--- src/rtl/counter_pkg.sv ---
// rtl/counter_pkg.sv - shared state encodings and default sizes for the counter share controller
package counter_pkg;

    localparam int DEF_CNT_W   = 4;
    localparam int DEF_NUM_REQ = 4;

    typedef enum logic [1:0] {
        ST_IDLE = 2'd0,
        ST_RUN  = 2'd1,
        ST_DONE = 2'd2
    } state_e;

endpackage

--- src/rtl/rr_arbiter.sv ---
// rtl/rr_arbiter.sv - combinational round-robin pick starting at ptr_i, with index encoder
module rr_arbiter #(
    parameter int NUM_REQ = 4,
    parameter int PTR_W   = 2
) (
    input  logic [NUM_REQ-1:0] req_i,
    input  logic [PTR_W-1:0]   ptr_i,
    output logic [PTR_W-1:0]   idx_o,
    output logic               valid_o
);

    logic [NUM_REQ-1:0] pick;

    // Walk from ptr_i upward with wrap; the first set request wins.
    always_comb begin
        logic [PTR_W:0] pos;
        logic           found;
        pick  = '0;
        found = 1'b0;
        pos   = '0;
        for (int k = 0; k < NUM_REQ; k++) begin
            pos = {1'b0, ptr_i} + (PTR_W+1)'(k);
            if (pos >= (PTR_W+1)'(NUM_REQ)) begin
                pos = pos - (PTR_W+1)'(NUM_REQ);
            end
            if (!found && req_i[pos[PTR_W-1:0]]) begin
                pick[pos[PTR_W-1:0]] = 1'b1;
                found                = 1'b1;
            end
        end
    end

    always_comb begin
        idx_o = '0;
        for (int k = 0; k < NUM_REQ; k++) begin
            if (pick[k]) begin
                idx_o = PTR_W'(k);
            end
        end
    end

    assign valid_o = |pick;

endmodule

--- src/rtl/counter_share_ctrl.sv ---
// rtl/counter_share_ctrl.sv - round-robin sharing of one up-counter window; TIMER_ABORT_EN adds abort/aborted
module counter_share_ctrl
    import counter_pkg::*;
#(
    parameter int NUM_REQ = DEF_NUM_REQ,
    parameter int CNT_W   = DEF_CNT_W
) (
    input  logic                     clock,
    input  logic                     reset,
    input  logic [NUM_REQ-1:0]       req,
    input  logic [NUM_REQ*CNT_W-1:0] len,
`ifdef TIMER_ABORT_EN
    input  logic                     abort,
    output logic                     aborted,
`endif
    output logic [NUM_REQ-1:0]       gnt,
    output logic [NUM_REQ-1:0]       done,
    output logic                     busy,
    output logic                     cnt_en,
    output logic [CNT_W-1:0]         cnt_value
);

    localparam int PTR_W = (NUM_REQ > 1) ? $clog2(NUM_REQ) : 1;

    state_e             state_q, state_d;
    logic [PTR_W-1:0]   ptr_q, ptr_d;
    logic [PTR_W-1:0]   sel_q, sel_d;
    logic [CNT_W-1:0]   len_l_q, len_l_d;
    logic [CNT_W-1:0]   cnt_q, cnt_d;
    logic [PTR_W-1:0]   arb_idx;
    logic               arb_valid;
    logic               abort_w;
    logic [NUM_REQ-1:0] sel_oh;

    rr_arbiter #(
        .NUM_REQ (NUM_REQ),
        .PTR_W   (PTR_W)
    ) u_arb (
        .req_i   (req),
        .ptr_i   (ptr_q),
        .idx_o   (arb_idx),
        .valid_o (arb_valid)
    );

`ifdef TIMER_ABORT_EN
    logic aborted_q, aborted_d;

    assign abort_w = abort;

    // Flag set on the RUN->DONE edge caused by abort; cleared when DONE retires.
    always_comb begin
        aborted_d = aborted_q;
        if (state_q == ST_RUN && abort && cnt_q != len_l_q) begin
            aborted_d = 1'b1;
        end else if (state_q == ST_DONE) begin
            aborted_d = 1'b0;
        end
    end

    always_ff @(posedge clock or negedge reset) begin
        if (!reset) begin
            aborted_q <= 1'b0;
        end else begin
            aborted_q <= aborted_d;
        end
    end

    assign aborted = aborted_q;
`else
    assign abort_w = 1'b0;
`endif

    always_comb begin
        state_d = state_q;
        ptr_d   = ptr_q;
        sel_d   = sel_q;
        len_l_d = len_l_q;
        cnt_d   = cnt_q;
        case (state_q)
            ST_IDLE: begin
                cnt_d = '0;
                if (arb_valid) begin
                    sel_d   = arb_idx;
                    len_l_d = len[arb_idx*CNT_W +: CNT_W];
                    state_d = ST_RUN;
                end
            end
            ST_RUN: begin
                // Completion takes precedence over abort; counter holds in both cases.
                if (cnt_q == len_l_q || abort_w) begin
                    state_d = ST_DONE;
                end else begin
                    cnt_d = cnt_q + 1'b1;
                end
            end
            ST_DONE: begin
                state_d = ST_IDLE;
                cnt_d   = '0;
                ptr_d   = (sel_q == PTR_W'(NUM_REQ-1)) ? '0 : sel_q + 1'b1;
            end
            default: begin
                state_d = ST_IDLE;
                cnt_d   = '0;
            end
        endcase
    end

    always_ff @(posedge clock or negedge reset) begin
        if (!reset) begin
            state_q <= ST_IDLE;
            ptr_q   <= '0;
            sel_q   <= '0;
            len_l_q <= '0;
            cnt_q   <= '0;
        end else begin
            state_q <= state_d;
            ptr_q   <= ptr_d;
            sel_q   <= sel_d;
            len_l_q <= len_l_d;
            cnt_q   <= cnt_d;
        end
    end

    assign sel_oh    = {{(NUM_REQ-1){1'b0}}, 1'b1} << sel_q;
    assign gnt       = (state_q != ST_IDLE) ? sel_oh : '0;
    assign done      = (state_q == ST_DONE) ? sel_oh : '0;
    assign busy      = (state_q != ST_IDLE);
    assign cnt_en    = (state_q == ST_RUN);
    assign cnt_value = cnt_q;

endmodule

--- config.mk ---
export PLATFORM = ihp-sg13g2
export DESIGN_NAME = counter_share_ctrl
export DESIGN_NICKNAME = d
export VERILOG_FILES = /design/src/rtl/counter_pkg.sv /design/src/rtl/rr_arbiter.sv /design/src/rtl/counter_share_ctrl.sv
export SDC_FILE = /design/constraint.sdc
export NUM_CORES = 1
export LEC_CHECK = 0
export BUFFER_PORTS_ARGS = -buffer_cell sg13g2_buf_2
export CORE_AREA = 24 24 87 90
export CTS_CLUSTER_DIAMETER = 30
export DETAILED_ROUTE_END_ITERATION = 8
export DIE_AREA = 0 0 111 114
export HOLD_SLACK_MARGIN = 0.1
export PLACE_DENSITY = 0.71
export SETUP_SLACK_MARGIN = 0.02
export SLEW_MARGIN = 20
export SYNTH_ARGS = -nofsm -noshare
export SYNTH_HDL_FRONTEND = slang
export SYNTH_HIERARCHICAL = 1
export SYNTH_SLANG_ARGS = --single-unit
export TNS_END_PERCENT = 100
--- constraint.sdc ---
create_clock -name clock -period 1.3 [get_ports clock]
set_input_delay 0.26 -clock clock [delete_from_list [all_inputs] [get_ports clock]]
set_output_delay 0.26 -clock clock [all_outputs]
set_load 0.02 [all_outputs]
[Yosys cells after proc, flatten, opt, wreduce, memory -nomap -nowiden]
Index checks and enable logic that the tools add are counted.
Word-level totals
  input bits: 22
  register bits after elaboration: 14
  word-level logic and storage cells: 91
Cells by class
  add/subtract/negate cells: 9
  equality and inequality tests: 7
  mux-type cells: 38
  order comparisons: 12
  reductions and logical operators: 15
  bitwise logic cells: 3
  shift operators: 2
Operators with widths (count)
  4-bit 2-to-1 mux: 8
  2-bit 2-to-1 mux: 9
  16-bit by 5-bit indexed part select with 4-bit output: 1
  2-bit by 3-bit less-than comparator with 1-bit output (second input constant): 4
  1-bit 2-to-1 mux: 12
  4-bit bitwise OR: 3
  3-bit >= comparator (second input constant): 3
  1-bit binary-select mux with 2-bit select: 4
  1-bit demux with 2-bit select: 4
  2-bit by 1-bit >= comparator with 1-bit output (second input constant): 4
  2-bit by 1-bit subtractor with 2-bit output (second input constant): 4
  1-bit logical AND: 7
  2-bit by 2-bit adder with 3-bit output (second input constant): 2
  4-bit by 1-bit adder with 4-bit output (second input constant): 1
  2-bit == test (second input constant): 2
  4-bit == test: 1
  2-bit != test (second input constant): 2
  2-bit case mux with 2 select lines: 1
  2-bit AND reduction: 2
  4-bit OR reduction: 1
  1-bit by 2-bit left shift with 4-bit output (first input constant): 1
  2-bit by 1-bit adder with 3-bit output (second input constant): 1
  2-bit by 3-bit >= comparator with 1-bit output (second input constant): 1
  1-bit zero test: 3
  5 further kinds: 5

[Longest topological paths before layout]
Gate-level depths: netlist (run 1).
  word-level depth: 18
  depth in mapped cells: 6
  gate-level depth less buffers: 5

[By module]
Netlist (run 1), hierarchy kept.
By module, submodules not included
  counter_share_ctrl: area each 1391.6 um^2, cells each 69, times used 1
  rr_arbiter: area each 130.6 um^2, cells each 14, times used 1

[Least setup slack after synthesis (run 1)]
No wires, ideal clock.
  path kind: in2reg
  from: input port req[2]
  to: register len_l_q[0]
  arrival time: 1.033 ns
  setup slack: 0.145 ns
  path buffers: 1
  cell stages on the path: 6
  cell sequence: nor2b_1 > a21o_1 > a221oi_1 > buf_2 > mux4_1 > mux2_1
On the way
  word-level cells in the longest chain between the ends: 16
Ends and longest elaborated chain
  start, declared: RTL line counter_share_ctrl.sv:10  | input logic [NUM_REQ-1:0] req,
  1-bit binary-select mux with 2-bit select: RTL line rr_arbiter.sv:26  | if (!found && req_i[pos[PTR_W-1:0]]) begin
  1-bit 2-to-1 mux (implied by the code): RTL line rr_arbiter.sv:26
  1-bit 2-to-1 mux: RTL line rr_arbiter.sv:26
  1-bit zero test: RTL line rr_arbiter.sv:26
  1-bit logical AND: RTL line rr_arbiter.sv:26
  1-bit 2-to-1 mux: RTL line rr_arbiter.sv:26
  1-bit zero test: RTL line rr_arbiter.sv:26
  1-bit logical AND: RTL line rr_arbiter.sv:26
  1-bit 2-to-1 mux: RTL line rr_arbiter.sv:26
  1-bit zero test: RTL line rr_arbiter.sv:26
  1-bit logical AND: RTL line rr_arbiter.sv:26
  4-bit 2-to-1 mux (*): RTL line rr_arbiter.sv:26
  1-bit 2-to-1 mux: RTL line rr_arbiter.sv:36  | if (pick[k]) begin
  2-bit 2-to-1 mux: RTL line rr_arbiter.sv:36
  2-bit 2-to-1 mux (*): RTL line rr_arbiter.sv:36
  named net arb_idx[0]: RTL line counter_share_ctrl.sv:30  | logic [PTR_W-1:0] arb_idx;
  16-bit by 5-bit indexed part select with 4-bit output (*): RTL line counter_share_ctrl.sv:84  | len_l_d = len[arb_idx*CNT_W +: CNT_W];
  end signal, assigned: RTL line counter_share_ctrl.sv:119  | len_l_q <= len_l_d;
  end, declared: RTL line counter_share_ctrl.sv:28  | logic [CNT_W-1:0] len_l_q, len_l_d;
The timed path passes the listed nets; every way through them passes the cells marked *. The select of a mux whose other input is x is not followed.
A chain may end at the register's enable or synchronous reset.

[Worst setup path in the final report (run 1)]
  from: register ptr_q[0]
  to: register len_l_q[0]
On the way
  word-level cells in the longest chain between the ends: 18
Ends and longest elaborated chain
  start, declared: RTL line counter_share_ctrl.sv:26  | logic [PTR_W-1:0] ptr_q, ptr_d;
  start signal, assigned: RTL line counter_share_ctrl.sv:117  | ptr_q <= ptr_d;
  branches (longest 13 deep; another with 2-bit by 1-bit adder with 3-bit output)
  4-bit 2-to-1 mux (*): RTL line rr_arbiter.sv:26
  1-bit 2-to-1 mux: RTL line rr_arbiter.sv:36
  2-bit 2-to-1 mux: RTL line rr_arbiter.sv:36
  2-bit 2-to-1 mux (*): RTL line rr_arbiter.sv:36
  named net arb_idx[0]: RTL line counter_share_ctrl.sv:30
  16-bit by 5-bit indexed part select with 4-bit output (*): RTL line counter_share_ctrl.sv:84
Mark *: on every way through the listed nets, which the timed path passes. The select of a mux whose other input is x is not followed.

==> flow_summary.yaml, run 1 <==
outcome:
  status: "completed"
die:
  dieArea_sq_um: 12700
  start_util: 0.400
  rows: 16
  tap_cells: 0
  core_area_sq_um: 3800
  die_x_um: 111
  die-height_um: 114
  io_pins: 36
logic_synthesis:
  synth_comb_area_leader: "simple AND/OR/NAND/NOR gates"
  synth_compound_area_frac: 0.110
  synth_seq_area_share: 0.451
  ys_ff_latch: 14
  avgSynthCellArea_sq_um: 18.3
  syn_area_sq_um: 1520
  synth_mux_area_frac: 0.172
  yosysWarnings: 4
  synth_xor_xnor_area_share: 0.0477
  yosysUniqueCellTypes: 24
  synth-simple-area-share: 0.178
  synth_nets: 105
  synth_cells: 83
cells_and_area:
  design.final.nets: 145
  drive_above_1_share: 0.339
  syn2layout_area_growth_pct: 21.6
  finalNonFillerCells: 121
  final_util: 0.487
  antenna_cells: 0
placed_design:
  dp_cells: 118
  post-place-ws_ns: -0.00137
  dp_hpwl_um: 2900
  place_congestion: 0.578
  portBuffers: 35
global_route:
  grt_pass1_wl_um: 5080
  grt_max_degree: 9
  track_usage: 0.0376
  grt_overflow: 0
  antenna_found_initial: 0
  grt_pass1_vias: 750
sta:
  finalSetupViolations: 0
  worstMarginPinSlew_ns: 0.293
  slew_viol_final: 0
  max_freq_mhz: 855
  final.setup.tns_ns: 0
  hold_viol: 0
  whs_ns: 0.331
  fin_crit_ns: 1.17
  finClkSkew_ns: 0.00324
  relSlewSlack: 0.883
  fin_ws_ns: 0.130
  fin_crit_sh: 0.900
  fanout_violations: 0
  rsz0062_at_grt: "false"
drt:
  vias: 718
  routedWlPerCell_um: 27.9
  route.detailed.drc: 0
  drt_pass1_iterations: 4
  routed_wl_um: 3370
  avgViaCountPerCell: 5.93
  drtIter0Drc: 28
  ant_nets: 0
worst_setup_path:
  startpoint_type: "flop"
  crit_type: "reg2reg"
  slowest_delay_ns: 0.26
  cpMaxStageDelayCell: "mux4_1"
  cp_max_fo: 5
  critPathLaunch: "ptr_q[0]"
  crit_path_end_kind: "flop"
  r2r_start: "ptr_q[0]"
  arrival_ns: 1.23
  path_cells: "nand2b_1 > a21oi_1 > a221oi_1 > buf_2 > mux4_1 > mux2_1"
  cp.required_ns: 1.36
clock_network:
  ctsHtreeMaxLevel: 1
  holdBufCountCts: 0
  numCtsBuffers: 3
  cts_resized: 0
  clk_latency_ns: 0.17
  cts_root_buf: "buf_2"
  cts_sinks: 14
  cts_setup_buffers: 0
  clock_path_buffers: 2
  clk_pin_slew_worst_paths_ns: 0.07
  cts_tree: "built"
pwr:
  p_seq_frac: 0.516
  power_leakage_uw: 0.131
  p_per_area_nw_per_um2: 1010
  p_int_uw: 1290
  pwr-share-clk: 0.067
  combPwrFrac: 0.418
  p_sw_uw: 583
  peakVddDrop_uv: 4550
  switching_share: 0.311
job:
  drv_cap: 0
worst_hold_path:
  holdCritPathClass: "in2async"
-- cell type report --
type	count	area, sq um
fill	231	1950
multi-input combinational	61	771
sequential	14	686
timing repair buffer	37	334
inverter	6	32.7
clock buffer	3	27.2
-- through the flow --
step                power (uW)  area [sq um]
floorplan                 1550          1520
global placement          1730          1820
detailed placement        1770          1820
CTS                       1890          1850
global route              2000          1850
finish                    1870          1850
-- sequential cells by signal (all words and copies together), names as in the netlist --
| signal | count |
|---|---|
| cnt_value | 4 |
| ptr_q | 2 |
| state_q | 2 |
| len_l_q | 4 |
| sel_q | 2 |
-- synthesized netlist by cell type --
library cell	n	area share
or4_1	1	0.0095
nor3_1	2	0.012
mux2_1	6	0.072
and4_1	1	0.0095
nand2_1	3	0.014
o21ai_1	6	0.036
nand2b_1	6	0.036
a21oi_1	8	0.048
nor2_1	8	0.038
a21o_1	2	0.017
mux4_1	4	0.10
buf_2	1	0.0060
a221oi_1	1	0.0095
dfrbpq_1	14	0.45
nand2_2	1	0.0072
or3_1	2	0.017
nor2_2	1	0.0072
inv_1	6	0.021
buf_8	1	0.015
nand4_1	1	0.0072
nand3_1	1	0.0060
nand3b_1	1	0.0083
nor2b_1	1	0.0060
xnor2_1	5	0.048
-- worst max-delay path: cells and delay by family, from the launching register on --
kind	cells	cell delay (ns)
multiplexers	2	0.38
AO/OA/AOI/OAI	2	0.17
buffers and inverters	1	0.18
AND/OR/NAND/NOR	1	0.11
flip-flops	1	0.23
-- layout by cell type (no fill, tap or decap), types with 2 or more instances in the layout --
cell type,synthesis,layout
inv_1,6,6
xnor2_1,5,5
a21oi_1,8,8
mux4_1,4,4
nor3_1,2,2
mux2_1,6,6
nand2_1,3,3
o21ai_1,6,6
or3_1,2,2
buf_2,1,39
dfrbpq_1,14,14
nor2_1,8,8
a21o_1,2,2
nand2b_1,6,6
-- layer usage --
metal	wire length, um	up-vias	share of wire	track usage
Metal5	0	-	0	0
Metal2	1980	319	0.59	0.109
Metal3	1300	15	0.38	0.0500
Metal1	-	384	-	-
Metal4	93	0	0.028	0
-- worst paths after layout --
check,end,slack [ns],cells past startpoint
max in group asynchronous,len_l_q[0],0.70,2
worst min register to register,ptr_q[0],0.33,2
min in group clock,ptr_q[0],0.33,2
worst max-delay path,len_l_q[0],0.13,6
worst max register to register,len_l_q[0],0.13,6
worst min-delay path,ptr_q[1],0.33,1
-- power groups by stage --
stage               clock (uW)  combinational (uW)  sequential (uW)
global route               147                 864              989
floorplan                    0                 579              971
finish                     125                 783              966
detailed placement           0                 790              983
global placement             0                 757              978
CTS                        132                 792              970
-- logic make-up after synthesis --
kind of cell	Yosys count
flip-flops	14
buffers and inverters	8
AND/OR/NAND/NOR	29
multiplexers	10
XOR/XNOR	5
AO/OA/AOI/OAI	17
(Power assumes the default switching activity.)
==> inputs of run 2 (changes only) <==
CORE_AREA = default   (was 24 24 87 90)
CORE_MARGIN = 24   (was default)
CORE_UTILIZATION = 35   (was default)
DIE_AREA = default   (was 0 0 111 114)
PLACE_DENSITY = 0.66   (was 0.71)
==> run 2 against run 1 <==
Sequential power up 0.4%. Wire length down 0.44%. Cell count unchanged. Highest routed layer unchanged. Maximum frequency down 0.14%. Critical path type unchanged. Non-clock buffer count unchanged. Final area unchanged. Count of clock-buffer cells in the layout unchanged. Largest cell class unchanged. Largest power group unchanged. Via count down 1.4%.
==> flow_summary.yaml, run 2 (synthesis results as in run 1) <==
outcome:
  status: "completed"
die:
  die-height_um: 114
  io_pins: 36
  die_x_um: 114
  rows: 16
  core_area_sq_um: 3980
  tap_cells: 0
  start_util: 0.383
  dieArea_sq_um: 13000
drt:
  avgViaCountPerCell: 5.85
  drtIter0Drc: 38
  routedWlPerCell_um: 27.8
  route.detailed.drc: 0
  routed_wl_um: 3360
  ant_nets: 0
  drt_pass1_iterations: 4
  vias: 708
sta:
  max_freq_mhz: 854
  fin_crit_sh: 0.901
  relSlewSlack: 0.888
  fanout_violations: 0
  whs_ns: 0.332
  worstMarginPinSlew_ns: 0.280
  finalSetupViolations: 0
  rsz0062_at_grt: "false"
  final.setup.tns_ns: 0
  slew_viol_final: 0
  fin_crit_ns: 1.17
  finClkSkew_ns: 0.00397
  hold_viol: 0
clock_network:
  clk_latency_ns: 0.17
  cts_sinks: 14
  holdBufCountCts: 0
  clock_path_buffers: 2
  cts_root_buf: "buf_2"
  numCtsBuffers: 3
  cts_tree: "built"
  clk_pin_slew_worst_paths_ns: 0.08
  cts_resized: 0
  cts_setup_buffers: 0
  ctsHtreeMaxLevel: 1
global_route:
  grt_pass1_wl_um: 5140
  grt_max_degree: 9
  antenna_found_initial: 0
  grt_pass1_vias: 743
  track_usage: 0.0371
  grt_overflow: 0
cells_and_area:
  finalNonFillerCells: 121
  nFillCells: 243
  drive_above_1_share: 0.339
  design.final.nets: 145
  final_common_cell: "buf_2"
  mostFrequentLayoutCells: "buf_2 (39), dfrbpq_1 (14), nor2_1 (8), a21oi_1 (8)"
  antenna_cells: 0
  syn2layout_area_growth_pct: 21.6
placed_design:
  place_congestion: 0.552
  dp_cells: 118
  dp_hpwl_um: 2850
  portBuffers: 35
worst_setup_path:
  cp_max_fo: 5
  crit_type: "reg2reg"
  crit_path_end_kind: "flop"
  startpoint_type: "flop"
  arrival_ns: 1.23
  cp.required_ns: 1.36
pwr:
  p_per_area_nw_per_um2: 1010
  power_leakage_uw: 0.141
  peakVddDrop_uv: 6140
job:
  drv_cap: 0
worst_hold_path:
  holdCritPathClass: "in2async"
[run 2: cell counts in the layout (fill, tap and decap cells not counted)]
Identical to the previous run, type by type.
[run 2: report_power, final]
group | total (uW) | internal (uW) | switching (uW)
clock network | 126 | 46.5 | 79.1
logic | 777 | 399 | 378
registers | 970 | 844 | 126
total | 1870 | 1290 | 583
[run 2: per-layer routing]
layer / routed length [um] / global-route usage / share of wire
Metal5: 0 / 0 / 0
Metal4: 28 / 0 / 0.0083
Metal3: 1440 / 0.0547 / 0.43
Metal2: 1890 / 0.0991 / 0.56
[run 2: final cells by class]
class | count | area, sq um | area share
timing repair buffer | 37 | 334 | 0.180
multi-input combinational | 61 | 771 | 0.417
sequential | 14 | 686 | 0.371
inverter | 6 | 32.7 | 0.0176
clock buffer | 3 | 27.2 | 0.0147
[run 2: final timing paths]
path	from	end	slack, ns	cells after the start
max	ptr_q[0]	len_l_q[2]	0.13	6
min	reset	ptr_q[0]	0.33	1
max reg2reg	ptr_q[0]	len_l_q[2]	0.13	6
min reg2reg	len_l_q[3]	len_l_q[3]	0.34	1
max in group asynchronous	reset	cnt_value[1]	0.71	2
min in group clock	len_l_q[3]	len_l_q[3]	0.34	1
[run 2: through the flow]
step           instance area, sq um  utilization  setup WS [ns]  power, uW
2_1_floorplan                  1520            -          0.145       1550
3_3_place_gp                   1820        0.458         0.0284       1730
3_5_place_dp                   1820        0.458        0.00702       1770
4_1_cts                        1850        0.465          0.130       1890
5_1_grt                        1850        0.465         0.0399       1990
6_report                       1850        0.465          0.129       1870
[run 2: worst max-delay path, cell delays in order, from the launching register on]
cell,delay [ns]
dfrbpq_1,0.23
nand2b_1,0.11
a21oi_1,0.08
a221oi_1,0.09
buf_2,0.18
mux4_1,0.25
mux2_1,0.11
==> inputs of run 3 (changes only) <==
CAP_MARGIN = 20   (was default)
CORE_UTILIZATION = 38   (was 35)
PLACE_DENSITY = 0.7   (was 0.66)
==> run 3 against run 2 <==
Sequential share of layout area shrank 0.14 points. Clock power is essentially flat. Register-to-register slack is essentially flat. Combinational power is essentially flat. Flip-flop and latch count unchanged. Critical path depth stayed put. Global-route usage decreased by 0.13 points. Wire length decreased by 6.8%. Cell count is 0.83% higher. Count of clock-buffer cells in the layout did not move. First-iteration DRC count increased by 2.6%. Final area rose by 0.39%. Critical path type unchanged. Largest power group unchanged.
==> flow_summary.yaml, run 3 (synthesis results as in run 1) <==
outcome:
  status: "completed"
cells_and_area:
  fin_area_sq_um: 1860
  antenna_cells: 0
  syn2layout_area_growth_pct: 22.1
  design.final.nets: 146
  final_util: 0.489
  mostFrequentLayoutCells: "buf_2 (39), dfrbpq_1 (14), nor2_1 (8), a21oi_1 (8)"
  multi_input_area_sq_um: 771
  final_common_cell: "buf_2"
  drive_above_1_share: 0.336
  nFillCells: 221
  register_area_sq_um: 686
placed_design:
  post-place-ws_ns: -0.00696
  place_congestion: 0.565
  dp_hpwl_um: 2660
  portBuffers: 35
  placed_area_sq_um: 1830
drt:
  drtIter0Drc: 39
  avgViaCountPerCell: 5.89
  route.detailed.drc: 0
  routedWlPerCell_um: 25.7
  routed-wl-metal4_um: 35
  routed_wl_um: 3130
  vias: 719
  drt_pass1_iterations: 4
  ant_nets: 0
  wl_metal2_um: 1780
  top_layer_used: "Metal4"
  metal3_length_um: 1320
clock_network:
  ctsHtreeMaxLevel: 1
  numCtsBuffers: 3
  cts_sinks: 14
  cts_resized: 0
  holdBufCountCts: 0
  cts_tree: "built"
  clk_pin_slew_worst_paths_ns: 0.07
  cts_root_buf: "buf_2"
  cts_setup_buffers: 0
  clk_latency_ns: 0.17
  clock_path_buffers: 2
global_route:
  grt_pass1_vias: 718
  track_usage: 0.0358
  grt_max_degree: 9
  antenna_found_initial: 0
  grt_pass1_wl_um: 4870
  grt_overflow: 0
sta:
  slew_viol_final: 0
  fin_ws_ns: 0.139
  hold_viol: 0
  whs_ns: 0.274
  fanout_violations: 0
  rsz0062_at_grt: "false"
  relSlewSlack: 0.881
  max_freq_mhz: 862
  worstMarginPinSlew_ns: 0.299
  final.setup.tns_ns: 0
  finClkSkew_ns: 0.00519
  fin_crit_ns: 1.16
  finalSetupViolations: 0
  fin_crit_sh: 0.893
job:
  drv_cap: 0
die:
  core_area_sq_um: 3800
  die-height_um: 111
  tap_cells: 0
  io_pins: 36
  rows: 16
  start_util: 0.400
  die_x_um: 111
  dieArea_sq_um: 12400
worst_setup_path:
  arrival_ns: 1.22
  crit_path_end_kind: "flop"
  startpoint_type: "flop"
  crit_type: "reg2reg"
  critPathLaunch: "ptr_q[0]"
  ff2ff_path_depth: 6
  ff2ff_setup_slack_ns: 0.14
  r2r-end: "len_l_q[1]"
  r2r_start: "ptr_q[0]"
  cp_max_fo: 5
  setup.worst_path.end: "len_l_q[1]"
  cp.required_ns: 1.36
pwr:
  peakVddDrop_uv: 8930
  power_leakage_uw: 0.133
  p_per_area_nw_per_um2: 1000
worst_hold_path:
  holdCritPathClass: "in2async"
-- run 3: cell types whose count changed in the layout (fill, tap and decap cells not counted) --
cell,delta
buf_1,+1
-- run 3: routing by layer --
layer	vias up	track usage
Metal2	317	0.0995
Metal4	0	0
Metal3	12	0.0500
Metal1	390	-
Metal5	-	0
-- run 3: cell type report --
cell class	instances	area share
multi-input combinational	61	0.415
timing repair buffer	38	0.184
inverter	6	0.0176
clock buffer	3	0.0146
sequential	14	0.369
-- run 3: power by group --
| group | internal [uW] | switching (uW) |
|---|---|---|
| clock | 46.3 | 76.4 |
| combinational | 400 | 374 |
| sequential | 845 | 123 |
-- run 3: through the flow --
step	power (uW)	std cells
5_1_grt	1980	122
3_3_place_gp	1730	119
3_5_place_dp	1760	119
4_1_cts	1880	122
2_1_floorplan	1550	83
6_report	1860	122
-- run 3: worst max-delay path, stage by stage (launching register included) --
cell and delay [ns]:
dfrbpq_1 0.22, nor2b_1 0.04, a21o_1 0.10, a221oi_1 0.13, buf_2 0.18, mux4_1 0.26, mux2_1 0.12
-- run 3: worst min path at each step --
stage          cells after the start  endpoint  startpoint  slack, ns
6_report                           1  ptr_q[0]       reset       0.27
4_1_cts                            1  ptr_q[1]       reset       0.27
2_1_floorplan                      2  ptr_q[0]    ptr_q[0]       0.28
3_5_place_dp                       2  ptr_q[0]    ptr_q[0]       0.30
3_3_place_gp                       2  ptr_q[0]    ptr_q[0]       0.30
5_1_grt                            1  ptr_q[0]       reset       0.26
